==> config.mk <==
export PLATFORM = asap7
export DESIGN_NAME = branch_redirect_ctrl
export DESIGN_NICKNAME = d
export VERILOG_FILES = /design/src/rtl/branch_redirect_ctrl_pkg.sv /design/src/rtl/branch_redirect_ctrl_sat_counter.sv /design/src/rtl/branch_redirect_ctrl.sv
export SDC_FILE = /design/constraint.sdc
export NUM_CORES = 1
export LEC_CHECK = 0
export BUFFER_PORTS_ARGS = -buffer_cell BUFx2_ASAP7_75t_R
export CAP_MARGIN = 20
export CORE_UTILIZATION = 50
export CORNER = TC
export DETAILED_ROUTE_END_ITERATION = 16
export PLACE_DENSITY = 0.81
export SYNTH_ARGS = -nofsm -noshare
export SYNTH_HDL_FRONTEND = slang
export SYNTH_SLANG_ARGS = --single-unit
==> constraint.sdc <==
# times in ps, capacitances in fF
create_clock -name clk -period 360 [get_ports clk]
set_input_delay 90 -clock clk [delete_from_list [all_inputs] [get_ports clk]]
set_output_delay 90 -clock clk [all_outputs]
set_load 5 [all_outputs]
==> src/rtl/branch_redirect_ctrl_pkg.sv <==
// Shared definitions for the branch redirect controller and the PC / IF-ID stages.
package branch_redirect_ctrl_pkg;

  localparam int unsigned DEF_ADDR_W = 32;
  localparam int unsigned DEF_CNT_W  = 16;

  typedef enum logic {
    ST_IDLE     = 1'b0,
    ST_REDIRECT = 1'b1
  } state_t;

endpackage

==> src/rtl/branch_redirect_ctrl_sat_counter.sv <==
// Saturating up-counter with synchronous clear; holds at all-ones instead of wrapping.
module sat_counter #(
  parameter int unsigned W = 16
) (
  input  logic         clk,
  input  logic         reset_n,
  input  logic         inc,
  input  logic         clear,
  output logic [W-1:0] count
);

  always_ff @(posedge clk or negedge reset_n) begin
    if (!reset_n) begin
      count <= '0;
    end else if (clear) begin
      count <= '0;
    end else if (inc && (count != '1)) begin
      count <= count + 1'b1;
    end
  end

endmodule

==> src/rtl/branch_redirect_ctrl.sv <==
// Turns the ID-stage branch/jump decision into PC-source select, redirect target and
// IF/ID squash, honouring hazard stalls and the delay-slot model; keeps branch statistics.
module branch_redirect_ctrl
  import branch_redirect_ctrl_pkg::*;
#(
  parameter int unsigned ADDR_W     = DEF_ADDR_W,
  parameter int unsigned DELAY_SLOT = 1,
  parameter int unsigned CNT_W      = DEF_CNT_W
) (
  input  logic              clk,
  input  logic              reset_n,
  input  logic              ID_branch_instr,
  input  logic              branch_out,
  input  logic              jump_instr,
  input  logic [ADDR_W-1:0] target_addr,
  input  logic              stall,
  output logic              pc_src,
  output logic [ADDR_W-1:0] pc_target,
  output logic              flush_if,
  output logic              busy,
  output logic              ds_branch_err,
  output logic [CNT_W-1:0]  branch_cnt,
  output logic [CNT_W-1:0]  taken_cnt
);

  localparam logic SQUASH_ON_TAKEN = (DELAY_SLOT == 0);
  localparam logic CHECK_DS        = (DELAY_SLOT != 0);

  state_t state;
  logic   ctrl_xfer;
  logic   decide;
  logic   taken;
  logic   ds_hit;

  // A jump wins over a simultaneous conditional branch, so jump alone forces taken.
  always_comb begin
    ctrl_xfer = ID_branch_instr | jump_instr;
    taken     = jump_instr | (ID_branch_instr & branch_out);
    decide    = (state == ST_IDLE) && !stall && ctrl_xfer;
    ds_hit    = CHECK_DS && (state == ST_REDIRECT) && ctrl_xfer;
  end

  always_ff @(posedge clk or negedge reset_n) begin
    if (!reset_n) begin
      state         <= ST_IDLE;
      pc_src        <= 1'b0;
      flush_if      <= 1'b0;
      busy          <= 1'b0;
      pc_target     <= '0;
      ds_branch_err <= 1'b0;
    end else begin
      if (ds_hit) begin
        ds_branch_err <= 1'b1;
      end
      case (state)
        ST_IDLE: begin
          if (decide && taken) begin
            state     <= ST_REDIRECT;
            pc_target <= target_addr;
            pc_src    <= 1'b1;
            busy      <= 1'b1;
            flush_if  <= SQUASH_ON_TAKEN;
          end
        end
        ST_REDIRECT: begin
          // Outputs hold while stalled so the PC/IF-ID registers see them once unfrozen.
          if (!stall) begin
            state    <= ST_IDLE;
            pc_src   <= 1'b0;
            busy     <= 1'b0;
            flush_if <= 1'b0;
          end
        end
        default: begin
          state    <= ST_IDLE;
          pc_src   <= 1'b0;
          busy     <= 1'b0;
          flush_if <= 1'b0;
        end
      endcase
    end
  end

  sat_counter #(.W(CNT_W)) u_branch_cnt (
    .clk     (clk),
    .reset_n (reset_n),
    .inc     (decide),
    .clear   (1'b0),
    .count   (branch_cnt)
  );

  sat_counter #(.W(CNT_W)) u_taken_cnt (
    .clk     (clk),
    .reset_n (reset_n),
    .inc     (decide & taken),
    .clear   (1'b0),
    .count   (taken_cnt)
  );

endmodule

; Word-level counts from Yosys, hierarchy flattened
; Cells that the tools add are included.
[totals]
elab_cells = 35
out_inout_bits = 68
regBits = 68
[op_classes]
eq_ne = 4
n_reduce_logical = 9
muxes = 8
n_bitwise = 5
add_sub_neg = 2
[ops]
columns = op, n
row1 = adder 16 x 1 -> 16 bit (second input constant), 2
row2 = != test 16 bit (second input constant), 2
row3 = logical AND 1 bit, 6
row4 = case mux 1 bit (2 select lines), 3
row5 = two-way mux 1 bit, 5
row6 = AND reduction 2 bit, 2
row7 = AND 1 bit, 2
row8 = != test 2 x 1 -> 1 bit (second input constant), 1
row9 = != test 2 bit (second input constant), 1
row10 = bitwise OR 1 bit, 2
row11 = zero test 1 bit, 1
row12 = NOT 1 bit, 1

; Longest topological paths before layout
; Gate-level depths: netlist of the first run.
[depth]
ltp_word = 6
ltp_mapped = 7
mapped_depth_nobuf = 5

; Cells and area by module
; From an unflattened synthesis of the first run, not the netlist that was laid out.
[hier_totals]
hier_cells = 348
area_unflattened_um2 = 48.610
[by_module_without_submodules]
columns = mod, area_per_inst_um2, instances, cells_each
row1 = sat_counter, 12.641, 2, 93
row2 = branch_redirect_ctrl, 23.328, 1, 162

; Worst setup path before layout of the first run
; Ideal clock, no wire load.
[synth_path]
path_type = register to register
startpoint = register u_taken_cnt.count[4]
endpoint = register u_taken_cnt.count[6]
setup_ps = 27.9
t_arrival_ps = 281.3
synth_period_minus_slack_ps = 309.2
stages_incl_launch_ff = 7
n_path_buf = 1
t_required_ps = 332.1
path_slack_ps = 50.8
path_cell_list = DFFASRHQNx1 -> OR4x2 -> OR4x1 -> NAND3x1 -> BUFx6f -> OR3x1 -> XNOR2x1
[synth_between]
elab_chain_cells = 2
elab_cells_between_ends = 3
[synth_lines]
columns = item, line_no
row1 = "start, declared", branch_redirect_ctrl_sat_counter.sv:9  ; output logic [W-1:0] count
row2 = "start signal, assigned", branch_redirect_ctrl_sat_counter.sv:18  ; count <= count + 1'b1;
row3 = "parallel branches: the longest is 2 deep, another holds adder 16 x 1 -> 16 bit", n/a
; Several ways; the timed one is not identified.
; A chain may end at the register's enable or synchronous reset.

; Final worst setup path of the first run
[layout_path]
startpoint = register u_taken_cnt.count[2]
endpoint = register u_taken_cnt.count[5]
; Same word-level chain as after synthesis.

==> results.md, run 1 <==
* Status: finished, final reports clean
* Max FO, Critical Path at 11
* M3 Routed Length at 438 um
* Reg power frac at 0.395
* Non-Filler Instances at 571
* Endpoint type of the worst setup path: flop
* Synth cell types at 23
* Worst skew pair latency at 64 ps
* Combinational fraction of design power at 0.433
* Commonest non-fill, non-tap cells in the layout: BUFx2 (113), INVx1 (72), DFFASRHQNx1 (67), TIEHIx1 (67), AO21x1 (37)
* Worst min path class: in -> async
* Register area share after synthesis at 0.552
* DRT iter0 DRCs at 66
* Crit path required time at 407 ps
* Cell Rows at 35
* Fill cell count at 473
* CTS Buf Count at 9
* Area occupied by multi-input gates at 16.6 um^2
* Fin crit period at 328 ps
* Final setup TNS at 0 ps
* Sinks on Clock Net at 67
* CP arrival at 374 ps
* Fmax at 3050 MHz
* Via density at 5.86
* Endpoints failing setup at 0
* Final worst-path setup slack at 32.4 ps
* Vias at 3346
* Reg2Reg Setup Slack at 32 ps
* DR WL/cell at 1.62 um
* CTS tree: built
* Net Sw Frac at 0.429
* Core box area at 90.3 um^2
* Cell Area, Synth at 46.0 um^2
* Final hold violation count at 0
* Ant. Diodes at 0
* Mapped Cells at 313
* I/O pins at 106
* M4 wire len at 96 um
* Routed wire length at 923 um
* Die ar. at 134 um^2
* Unrepaired setup endpoints after global routing: false
* Worst-path clk slew at 38 ps
* Slew HR at 0.673
* Max-capacitance violation count at 0
* Leak Pwr at 41.3 nW
* Final nets at 534
* Design Area, Final at 60.4 um^2
* Clock Skew at 6.38 ps
* Worst reg-to-reg path cell count at 6
* Synth-to-layout area growth at 31.3%
* Dpl hpwl at 726 um
* GRT Total Usage at 0.0855
* Crit path launch: u_taken_cnt.count[2]
* Share of layout cells above drive strength 1 at 0.379
* First-pass GRT wire length at 1500 um
* Vias in the first global route at 3265
* Post-CTS setup buffers at 0
* Pre-CTS WS at 39.8 ps
* Placed cells at 555
* DRT M2 WL at 329 um
* Peak supply drop at 3470 uV
* Yosys warns at 1
* # hold bufs at CTS at 0
* Htree depth at 3
* Area after DPL at 58.8 um^2
* PwrDens at 12800 mW/mm^2
* Die width at 11.6 um
* Final Max Slew Viols at 0
* CP Launch Type: flop
* Clock power frac at 0.172
* Critical path type: reg -> reg
* Max Root-Sink Buffers at 2
* FF+latch count, synth at 67
* Synthesized area per cell at 0.147 um^2
* # DRC at 0
* Measured slew at the worst slew-check pin at 105 ps
* Internal at 0.441 mW
* CTS root buf: BUFx2
* Gpl congestion at 0.544
* Die height at 11.6 um
* Antenna-violating nets left at 0
* Total net switching power at 0.332 mW
* Initial Util at 0.510
* Post-CTS resize count at 0
* Gr ovfl total at 0
* Largest net degree at the start of global routing at 35
* Tcrit/Tclk final at 0.910
* Buffers on Ports at 104
* Reg2reg start: u_taken_cnt.count[2]
* FF+latch area at 25.4 um^2
* First drt pass iteration count at 4
* Commonest non-fill, non-tap cell in the layout: BUFx2
[sequential cells by signal, indices dropped and copies added (netlist names)]
| signal | flops |
|---|---|
| busy | 1 |
| ds_branch_err | 1 |
| pc_target | 32 |
| state | 1 |
| u_branch_cnt.count | 16 |
| u_taken_cnt.count | 16 |
[stage by stage]
stage	util	power [mW]	hold WS, ps
floorplan	-	0.546	53.8
global placement	0.651	0.642	56.6
detailed placement	0.651	0.646	58.9
CTS	0.669	0.777	46.5
global route	0.669	0.799	43.1
finish	0.669	0.773	46.0
[worst paths after layout]
path                                          to
min reg2reg                        ds_branch_err
max                         u_taken_cnt.count[5]
min in group clk                           state
max reg2reg                 u_taken_cnt.count[5]
max in group asynchronous          pc_target[24]
min                        u_taken_cnt.count[14]
[metal layers]
metal,track usage,vias up,part of all wire
M7,0,-,0
M4,0.0325,68,0.10
M5,0.0392,0,0.063
M2,0.179,1789,0.36
M1,-,1263,-
M6,0,0,0
M3,0.171,226,0.47
[cell families (layout without fill, tap and decap cells)]
family | after synthesis | after routing | share of synthesized area
xor+xnor | 20 | 20 | 0.0716
other cells | 2 | 68 | 0.00190
simple gates | 93 | 93 | 0.189
compound gates | 49 | 49 | 0.0998
buf+inv | 82 | 204 | 0.0858
flops | 67 | 67 | 0.552
[power groups by stage]
stage                     sequential [mW]  combinational, mW  clock (mW)
after global routing                0.309              0.348       0.141
after detailed placement            0.311              0.335           0
after CTS                           0.305              0.336       0.135
final                               0.305              0.335       0.133
after floorplan                     0.311              0.235           0
after global placement              0.310              0.332           0
[synth_stat cells, drive strengths merged]
cell type | n | area [um^2]
AO21 | 37 | 3.24
TIELO | 1 | 0.0437
NAND3 | 2 | 0.321
AOI21 | 3 | 0.350
NAND2 | 4 | 0.350
OR3 | 14 | 1.24
INV | 72 | 3.15
BUF | 10 | 0.802
AND2 | 36 | 3.15
OR2 | 3 | 0.262
DFFASRHQN | 67 | 25.4
NOR2 | 10 | 0.875
OA21 | 3 | 0.306
OR5 | 6 | 0.700
OAI21 | 6 | 0.700
AND3 | 3 | 0.262
TIEHI | 1 | 0.0437
XNOR2 | 20 | 3.30
OR4 | 15 | 1.55
[area by class of cell]
type | instances | area share
repair buffers | 116 | 0.143
tie cells | 68 | 0.0492
inverters | 72 | 0.0521
multi-input cells | 162 | 0.275
well taps | 70 | 0.0338
clock buffers | 10 | 0.0142
flip-flops and latches | 67 | 0.420
clock inverters | 6 | 0.0128
[worst max-delay path: stages, from the launching register on]
cell         delay, ps
DFFASRHQNx1         77
OR4x1               53
OR4x1               50
NAND3x1             54
BUFx3               35
NOR2x1              11
XNOR2x2             29
Power figures use the tool's default switching activity.
==> run 2: changes to the inputs <==
--- a/config.mk
+++ b/config.mk
@@ -5,12 +5,13 @@
 export SDC_FILE = /design/constraint.sdc
 export NUM_CORES = 1
 export LEC_CHECK = 0
+export ABC_AREA = 1
 export BUFFER_PORTS_ARGS = -buffer_cell BUFx2_ASAP7_75t_R
 export CAP_MARGIN = 20
 export CORE_UTILIZATION = 50
 export CORNER = TC
 export DETAILED_ROUTE_END_ITERATION = 16
-export PLACE_DENSITY = 0.81
+export PLACE_DENSITY = 0.79
 export SYNTH_ARGS = -nofsm -noshare
 export SYNTH_HDL_FRONTEND = slang
 export SYNTH_SLANG_ARGS = --single-unit
==> run 2 against run 1 <==
  * Via count up 16%
  * Combinational power up 39%
  * Final cell count up 17%
  * Largest power group unchanged
==> results.md, run 2 <==
* Die ar. at 160 um^2 (was 134 um^2)
* Gpl congestion at 0.514 (was 0.544)
* Die width at 12.6 um (was 11.6 um)
* DR WL/cell at 1.59 um (was 1.62 um)
* CTS Buf Count at 9 (unchanged)
* Smallest hold slack at 40.9 ps (was 46.0 ps)
* Worst-path clk slew at 35 ps (was 38 ps)
* Share of layout cells above drive strength 1 at 0.308 (was 0.379)
* Crit-path max cell delay at 82 ps (was 77 ps)
* Flip-flop count of the largest register after layout at 32 (unchanged)
* Max FO, Critical Path at 4 (was 11)
* Synth-to-layout area growth at 24.7% (was 31.3%)
* Area contributors post-synth: DFFASRHQNx1 (45%), NOR2x1 (11%), NAND2x1 (7.6%) (was DFFASRHQNx1 (55%), AO21x1 (7.0%), AND2x2 (6.8%))
* Gr ovfl total at 0 (unchanged)
* Htree depth at 3 (unchanged)
* First-pass GRT wire length at 1760 um (was 1500 um)
* Area after DPL at 69.0 um^2 (was 58.8 um^2)
* Synthesized area per cell at 0.138 um^2 (was 0.147 um^2)
* Dpl hpwl at 834 um (was 726 um)
* Grt M4 use at 0.0210 (was 0.0325)
* Final hold violation count at 0 (unchanged)
* Mapped Cells at 409 (was 313)
* Total power draw at 0.959 mW (was 0.773 mW)
* Ant. Diodes at 0 (unchanged)
* Unrepaired setup endpoints after global routing: false (unchanged)
* Vias at 3873 (was 3346)
* Design Area, Final at 70.5 um^2 (was 60.4 um^2)
* Post-CTS resize count at 0 (unchanged)
* Final nets at 623 (was 534)
* Cell Area, Synth at 56.5 um^2 (was 46.0 um^2)
* Buffers on Ports at 104 (unchanged)
* Cell Rows at 39 (was 35)
* Synth area leader: DFFASRHQNx1 (unchanged)
* Crit path launch: u_branch_cnt.count[9] (was u_taken_cnt.count[2])
* Tcrit/Tclk final at 0.851 (was 0.910)
* Max-capacitance violation count at 0 (unchanged)
* CP max stage cell: DFFASRHQNx1 (unchanged)
* Fill cell count at 612 (was 473)
* Largest net degree at the start of global routing at 68 (was 35)
* GRT Total Usage at 0.0835 (was 0.0855)
* # DRC at 0 (unchanged)
* Endpoints failing setup at 0 (unchanged)
* Antenna-violating nets left at 0 (unchanged)
* Worst min path class: in -> reg (was in -> async)
* Clock Skew at 6.17 ps (was 6.38 ps)
* Min-delay src: target_addr[8]
* M3 GRT Util at 0.152 (was 0.171)
* Critical path type: reg -> out (was reg -> reg)
* Final worst-path setup slack at 53.6 ps (was 32.4 ps)
* # hold bufs at CTS at 0 (unchanged)
* Initial Util at 0.507 (was 0.510)
* Leak Pwr at 45.5 nW (was 41.3 nW)
* Commonest non-fill, non-tap cell in the layout: BUFx2 (unchanged)
* Count leader, synth: NOR2x1 (was INVx1)
* Critical path buffer and inverter count at 2 (was 1)
* Vias in the first global route at 3683 (was 3265)
* I/O pins at 106 (unchanged)
* Status: finished, final reports clean (unchanged)
* DRT iter0 DRCs at 61 (was 66)
* Max Root-Sink Buffers at 2 (unchanged)
* Post-synth top area share at 0.449 (was 0.552)
* FF+latch area at 25.4 um^2 (unchanged)
* First drt pass iteration count at 3 (was 4)
* Synth cell types at 27 (was 23)
* Post-CTS setup buffers at 0 (unchanged)
* Via density at 5.80 (was 5.86)
* Pre-CTS WS at 59.7 ps (was 39.8 ps)
* Die height at 12.6 um (was 11.6 um)
* Top FF cell, synth: DFFASRHQNx1 (unchanged)
* Sinks on Clock Net at 67 (unchanged)
* Measured slew at the worst slew-check pin at 129 ps (was 105 ps)
* GR peak layer: M2 (unchanged)
* M2 Use GR at 0.205 (was 0.179)
* Area occupied by multi-input gates at 26.6 um^2 (was 16.6 um^2)
* Core box area at 111 um^2 (was 90.3 um^2)
* Most flop-heavy register: pc_target (unchanged)
* CP arrival at 216 ps (was 374 ps)
* Routed wire length at 1060 um (was 923 um)
* CTS root buf: BUFx2 (unchanged)
* Final setup TNS at 0 ps (unchanged)
* Crit path required time at 270 ps (was 407 ps)
* Biggest regs: pc_target (32), u_branch_cnt.count (16), u_taken_cnt.count (16) (unchanged)
* Commonest non-fill, non-tap cells in the layout: BUFx2 (115), NOR2x1 (74), INVx1 (69) (was BUFx2 (113), INVx1 (72), DFFASRHQNx1 (67), TIEHIx1 (67), AO21x1 (37))
* CP Launch Type: flop (unchanged)
* Yosys warns at 1 (unchanged)
* Crit-path leading delay family: flip-flops (was simple AND/OR/NAND/NOR gates)
* FFs w/ async S/R, synth at 1.00 (unchanged)
* Register area share after synthesis at 0.449 (was 0.552)
* Crit-path cells: INVx1 > BUFx2 (was OR4x1 > OR4x1 > NAND3x1 > BUFx3 > NOR2x1 > XNOR2x2)
* Fmax at 3260 MHz (was 3050 MHz)
* CTS tree: built (unchanged)
* Reg2reg start: u_branch_cnt.count[8] (was u_taken_cnt.count[2])
* FF+latch count, synth at 67 (unchanged)
* Fin crit period at 306 ps (was 328 ps)
* Peak supply drop at 5820 uV (was 3470 uV)
* Slew HR at 0.597 (was 0.673)
* Worst skew pair latency at 64 ps (about the same)
* Endpoint type of the worst setup path: output port (was flop)
* Final Max Slew Viols at 0 (unchanged)
* Post-synth top cells: NOR2x1 (74), INVx1 (69), DFFASRHQNx1 (67) (was INVx1 (72), DFFASRHQNx1 (67), AO21x1 (37))
* PwrDens at 13600 mW/mm^2 (was 12800 mW/mm^2)
run 2: stage by stage:
step,instances,util
4_1_cts,668,0.632
2_1_floorplan,475,-
5_1_grt,668,0.632
3_5_place_dp,652,0.619
6_report,668,0.632
3_3_place_gp,652,0.619
run 2: final timing paths:
check | slack (ps) | endpoint | depth (start not counted)
min in group asynchronous | 42 | u_branch_cnt.count[8] | 2
worst max-delay path | 54 | branch_cnt[9] | 2
worst max register to register | 70 | u_branch_cnt.count[13] | 7
max in group asynchronous | 269 | u_taken_cnt.count[13] | 2
worst min-delay path | 41 | pc_target[8] | 2
worst min register to register | 59 | u_branch_cnt.count[15] | 1
run 2: kinds of logic after synthesis:
group                  Yosys count  share of synthesized area
AO/OA/AOI/OAI                   70                      0.125
buffers and inverters           87                     0.0782
AND/OR/NAND/NOR                158                      0.275
other                            2                    0.00155
XOR/XNOR                        25                     0.0709
flip-flops                      67                      0.449
run 2: routing by layer:
| metal | up-vias | wire, um | part of all wire |
|---|---|---|---|
| M1 | 1510 | - | - |
| M7 | - | 0 | 0 |
| M6 | 0 | 0 | 0 |
| M3 | 230 | 477 | 0.45 |
| M5 | 0 | 44 | 0.042 |
| M2 | 2088 | 438 | 0.41 |
| M4 | 45 | 99 | 0.093 |
run 2: report_power, final:
part / switching, mW / total [mW] / internal (mW)
Clock: 0.0788 / 0.136 / 0.0571
Combinational: 0.282 / 0.464 / 0.182
Sequential: 0.0804 / 0.359 / 0.279
run 2: worst register-to-register path, delay by kind of cell, from the launching register on:
| kind | cells | stage delay, ps |
|---|---|---|
| compound gates | 2 | 73 |
| buf+inv | 1 | 28 |
| flops | 1 | 91 |
| simple gates | 4 | 99 |
run 2: layout make-up:
cell class	instances	area share
Multi-Input combinational cell	253	0.378
Inverter	75	0.0484
Clock inverter	3	0.00331
Tap cell	78	0.0323
Tie cell	68	0.0422
Timing Repair Buffer	111	0.119
Clock buffer	13	0.0172
Sequential cell	67	0.360
==> run 3: changes to the inputs <==
--- a/config.mk
+++ b/config.mk
@@ -8,10 +8,11 @@
 export ABC_AREA = 1
 export BUFFER_PORTS_ARGS = -buffer_cell BUFx2_ASAP7_75t_R
 export CAP_MARGIN = 20
-export CORE_UTILIZATION = 50
+export CORE_MARGIN = 1.2
+export CORE_UTILIZATION = 55
 export CORNER = TC
 export DETAILED_ROUTE_END_ITERATION = 16
-export PLACE_DENSITY = 0.79
+export PLACE_DENSITY = 0.85
 export SYNTH_ARGS = -nofsm -noshare
 export SYNTH_HDL_FRONTEND = slang
 export SYNTH_SLANG_ARGS = --single-unit
==> run 3 against run 2 <==
  * Global-route usage rose by 0.31 points
  * Die area shrank 1.5%
  * Sequential power about the same
  * Via count fell by 1.0%
  * Highest routed layer unchanged
  * Critical path type unchanged
  * Combinational power hardly changed
  * Register-to-register slack about the same
==> results.md, run 3 (synthesis results as in run 2) <==
* Status: finished, final reports clean (unchanged)
* M4 wire len at 142 um (was 99 um)
* Fmax at 3250 MHz (was 3260 MHz)
* Clock Skew at 6.56 ps (was 6.17 ps)
* Die height at 12.5 um (was 12.6 um)
* Pre-CTS WS at 60.4 ps (was 59.7 ps)
* Commonest non-fill, non-tap cells in the layout: BUFx2 (114), NOR2x1 (74), INVx1 (69) (was BUFx2 (115), NOR2x1 (74), INVx1 (69))
* Final setup TNS at 0 ps (unchanged)
* First drt pass iteration count at 2 (was 3)
* Final nets at 621 (was 623)
* Final Max Slew Viols at 0 (unchanged)
* Non-Filler Instances at 660 (was 668)
* Biggest regs: pc_target (32), u_branch_cnt.count (16), u_taken_cnt.count (16) (unchanged)
* Commonest non-fill, non-tap cell in the layout: BUFx2 (unchanged)
* Unrepaired setup endpoints after global routing: false (unchanged)
* Fill cell count at 535 (was 612)
* Antenna-violating nets left at 0 (unchanged)
* Max-capacitance violation count at 0 (unchanged)
* Gpl congestion at 0.502 (was 0.514)
* Endpoints failing setup at 0 (unchanged)
* Most flop-heavy register: pc_target (unchanged)
* CTS root buf: BUFx2 (unchanged)
* Fin crit period at 308 ps (was 306 ps)
* Worst skew pair latency at 64 ps (about the same)
* Die width at 12.5 um (was 12.6 um)
* Cell Rows at 36 (was 39)
* Placed cells at 644 (was 652)
* Htree depth at 3 (unchanged)
* Reg2reg start: u_branch_cnt.count[8] (unchanged)
* Core box area at 97.6 um^2 (was 111 um^2)
* Final hold violation count at 0 (unchanged)
* Gr ovfl total at 0 (unchanged)
* Worst reg-to-reg path cell count at 6 (was 7)
* DRT iter0 DRCs at 117 (was 61)
* DRT M2 WL at 404 um (was 438 um)
* Peak supply drop at 4030 uV (was 5820 uV)
* Initial Util at 0.579 (was 0.507)
* Worst min path class: in -> reg (unchanged)
* Crit path launch: u_branch_cnt.count[9] (unchanged)
* # DRC at 0 (unchanged)
* Dpl hpwl at 873 um (was 834 um)
* Endpoint type of the worst setup path: output port (unchanged)
* Slew HR at 0.581 (was 0.597)
* Ant. Diodes at 0 (unchanged)
* DR WL/cell at 1.64 um (was 1.59 um)
* CP arrival at 218 ps (was 216 ps)
* CP Launch Type: flop (unchanged)
* Measured slew at the worst slew-check pin at 134 ps (was 129 ps)
* M3 Routed Length at 496 um (was 477 um)
* Via density at 5.81 (was 5.80)
* First-pass GRT wire length at 1740 um (was 1760 um)
* Buffers on Ports at 104 (unchanged)
* Post-CTS resize count at 0 (unchanged)
* PwrDens at 13600 mW/mm^2 (about the same)
* Sinks on Clock Net at 67 (unchanged)
* Critical path type: reg -> out (unchanged)
* Vias at 3833 (was 3873)
* Share of layout cells above drive strength 1 at 0.306 (was 0.308)
* CTS Buf Count at 9 (unchanged)
* I/O pins at 106 (unchanged)
* Crit path capture: branch_cnt[9] (unchanged)
* Leak Pwr at 45.0 nW (was 45.5 nW)
* Die ar. at 157 um^2 (was 160 um^2)
* Vias in the first global route at 3667 (was 3683)
* Flip-flop count of the largest register after layout at 32 (unchanged)
* Worst-path clk slew at 39 ps (was 35 ps)
* Final worst-path setup slack at 52.5 ps (was 53.6 ps)
* # hold bufs at CTS at 0 (unchanged)
* Crit path required time at 270 ps (about the same)
* CTS tree: built (unchanged)
* Reg2Reg Setup Slack at 71 ps (was 70 ps)
* Tcrit/Tclk final at 0.854 (was 0.851)
* Total power draw at 0.952 mW (was 0.959 mW)
* GRT Total Usage at 0.0866 (was 0.0835)
* Finished Core Util at 0.717 (was 0.632)
* Max FO, Critical Path at 4 (unchanged)
* Largest net degree at the start of global routing at 59 (was 68)
* Top layer reached by signal wires: M5 (unchanged)
* Synth-to-layout area growth at 23.9% (was 24.7%)
* Max Root-Sink Buffers at 2 (unchanged)
* FF-to-FF End: u_branch_cnt.count[10] (was u_branch_cnt.count[13])
* Post-CTS setup buffers at 0 (unchanged)
* Routed wire length at 1090 um (was 1060 um)
[run 3: power by group]
group / internal [mW] / switching [mW] / leakage [nW]
clock: 0.0441 / 0.0848 / 1.46
combinational: 0.181 / 0.283 / 32.3
sequential: 0.278 / 0.0805 / 11.3
[run 3: worst min path at each step]
stage	cells after the start	endpoint	start
6_report	2	pc_target[27]	target_addr[27]
5_1_grt	2	pc_target[21]	target_addr[21]
4_1_cts	2	pc_target[21]	target_addr[21]
3_5_place_dp	1	u_branch_cnt.count[15]	u_branch_cnt.count[15]
3_3_place_gp	1	u_branch_cnt.count[15]	u_branch_cnt.count[15]
2_1_floorplan	1	u_branch_cnt.count[15]	u_branch_cnt.count[15]
[run 3: stage by stage]
step,hold WS (ps),area [um^2]
after floorplan,58.0,59.4
after global placement,61.5,68.7
after detailed placement,61.8,68.7
after CTS,35.0,70.0
after global routing,30.8,70.0
final,37.6,70.0
[run 3: area by class of cell]
| type | count | area (um^2) | share of cell area |
|---|---|---|---|
| inverters | 75 | 3.41 | 0.0487 |
| repair buffers | 109 | 8.19 | 0.117 |
| multi-input cells | 253 | 26.6 | 0.380 |
| flip-flops and latches | 67 | 25.4 | 0.363 |
| well taps | 72 | 2.10 | 0.0300 |
| tie cells | 68 | 2.97 | 0.0425 |
| clock inverters | 5 | 0.452 | 0.00645 |
| clock buffers | 11 | 0.904 | 0.0129 |
[run 3: per-layer routing]
layer  GRT usage  up-vias
M1             -     1506
M6             0        0
M2         0.204     2082
M7             0        -
M3         0.164      199
M5        0.0289        0
M4        0.0301       46
[run 3: worst max-delay path: stages, from the launching register on]
cell and delay [ps]:
DFFASRHQNx1 83, INVx1 34, BUFx2 36
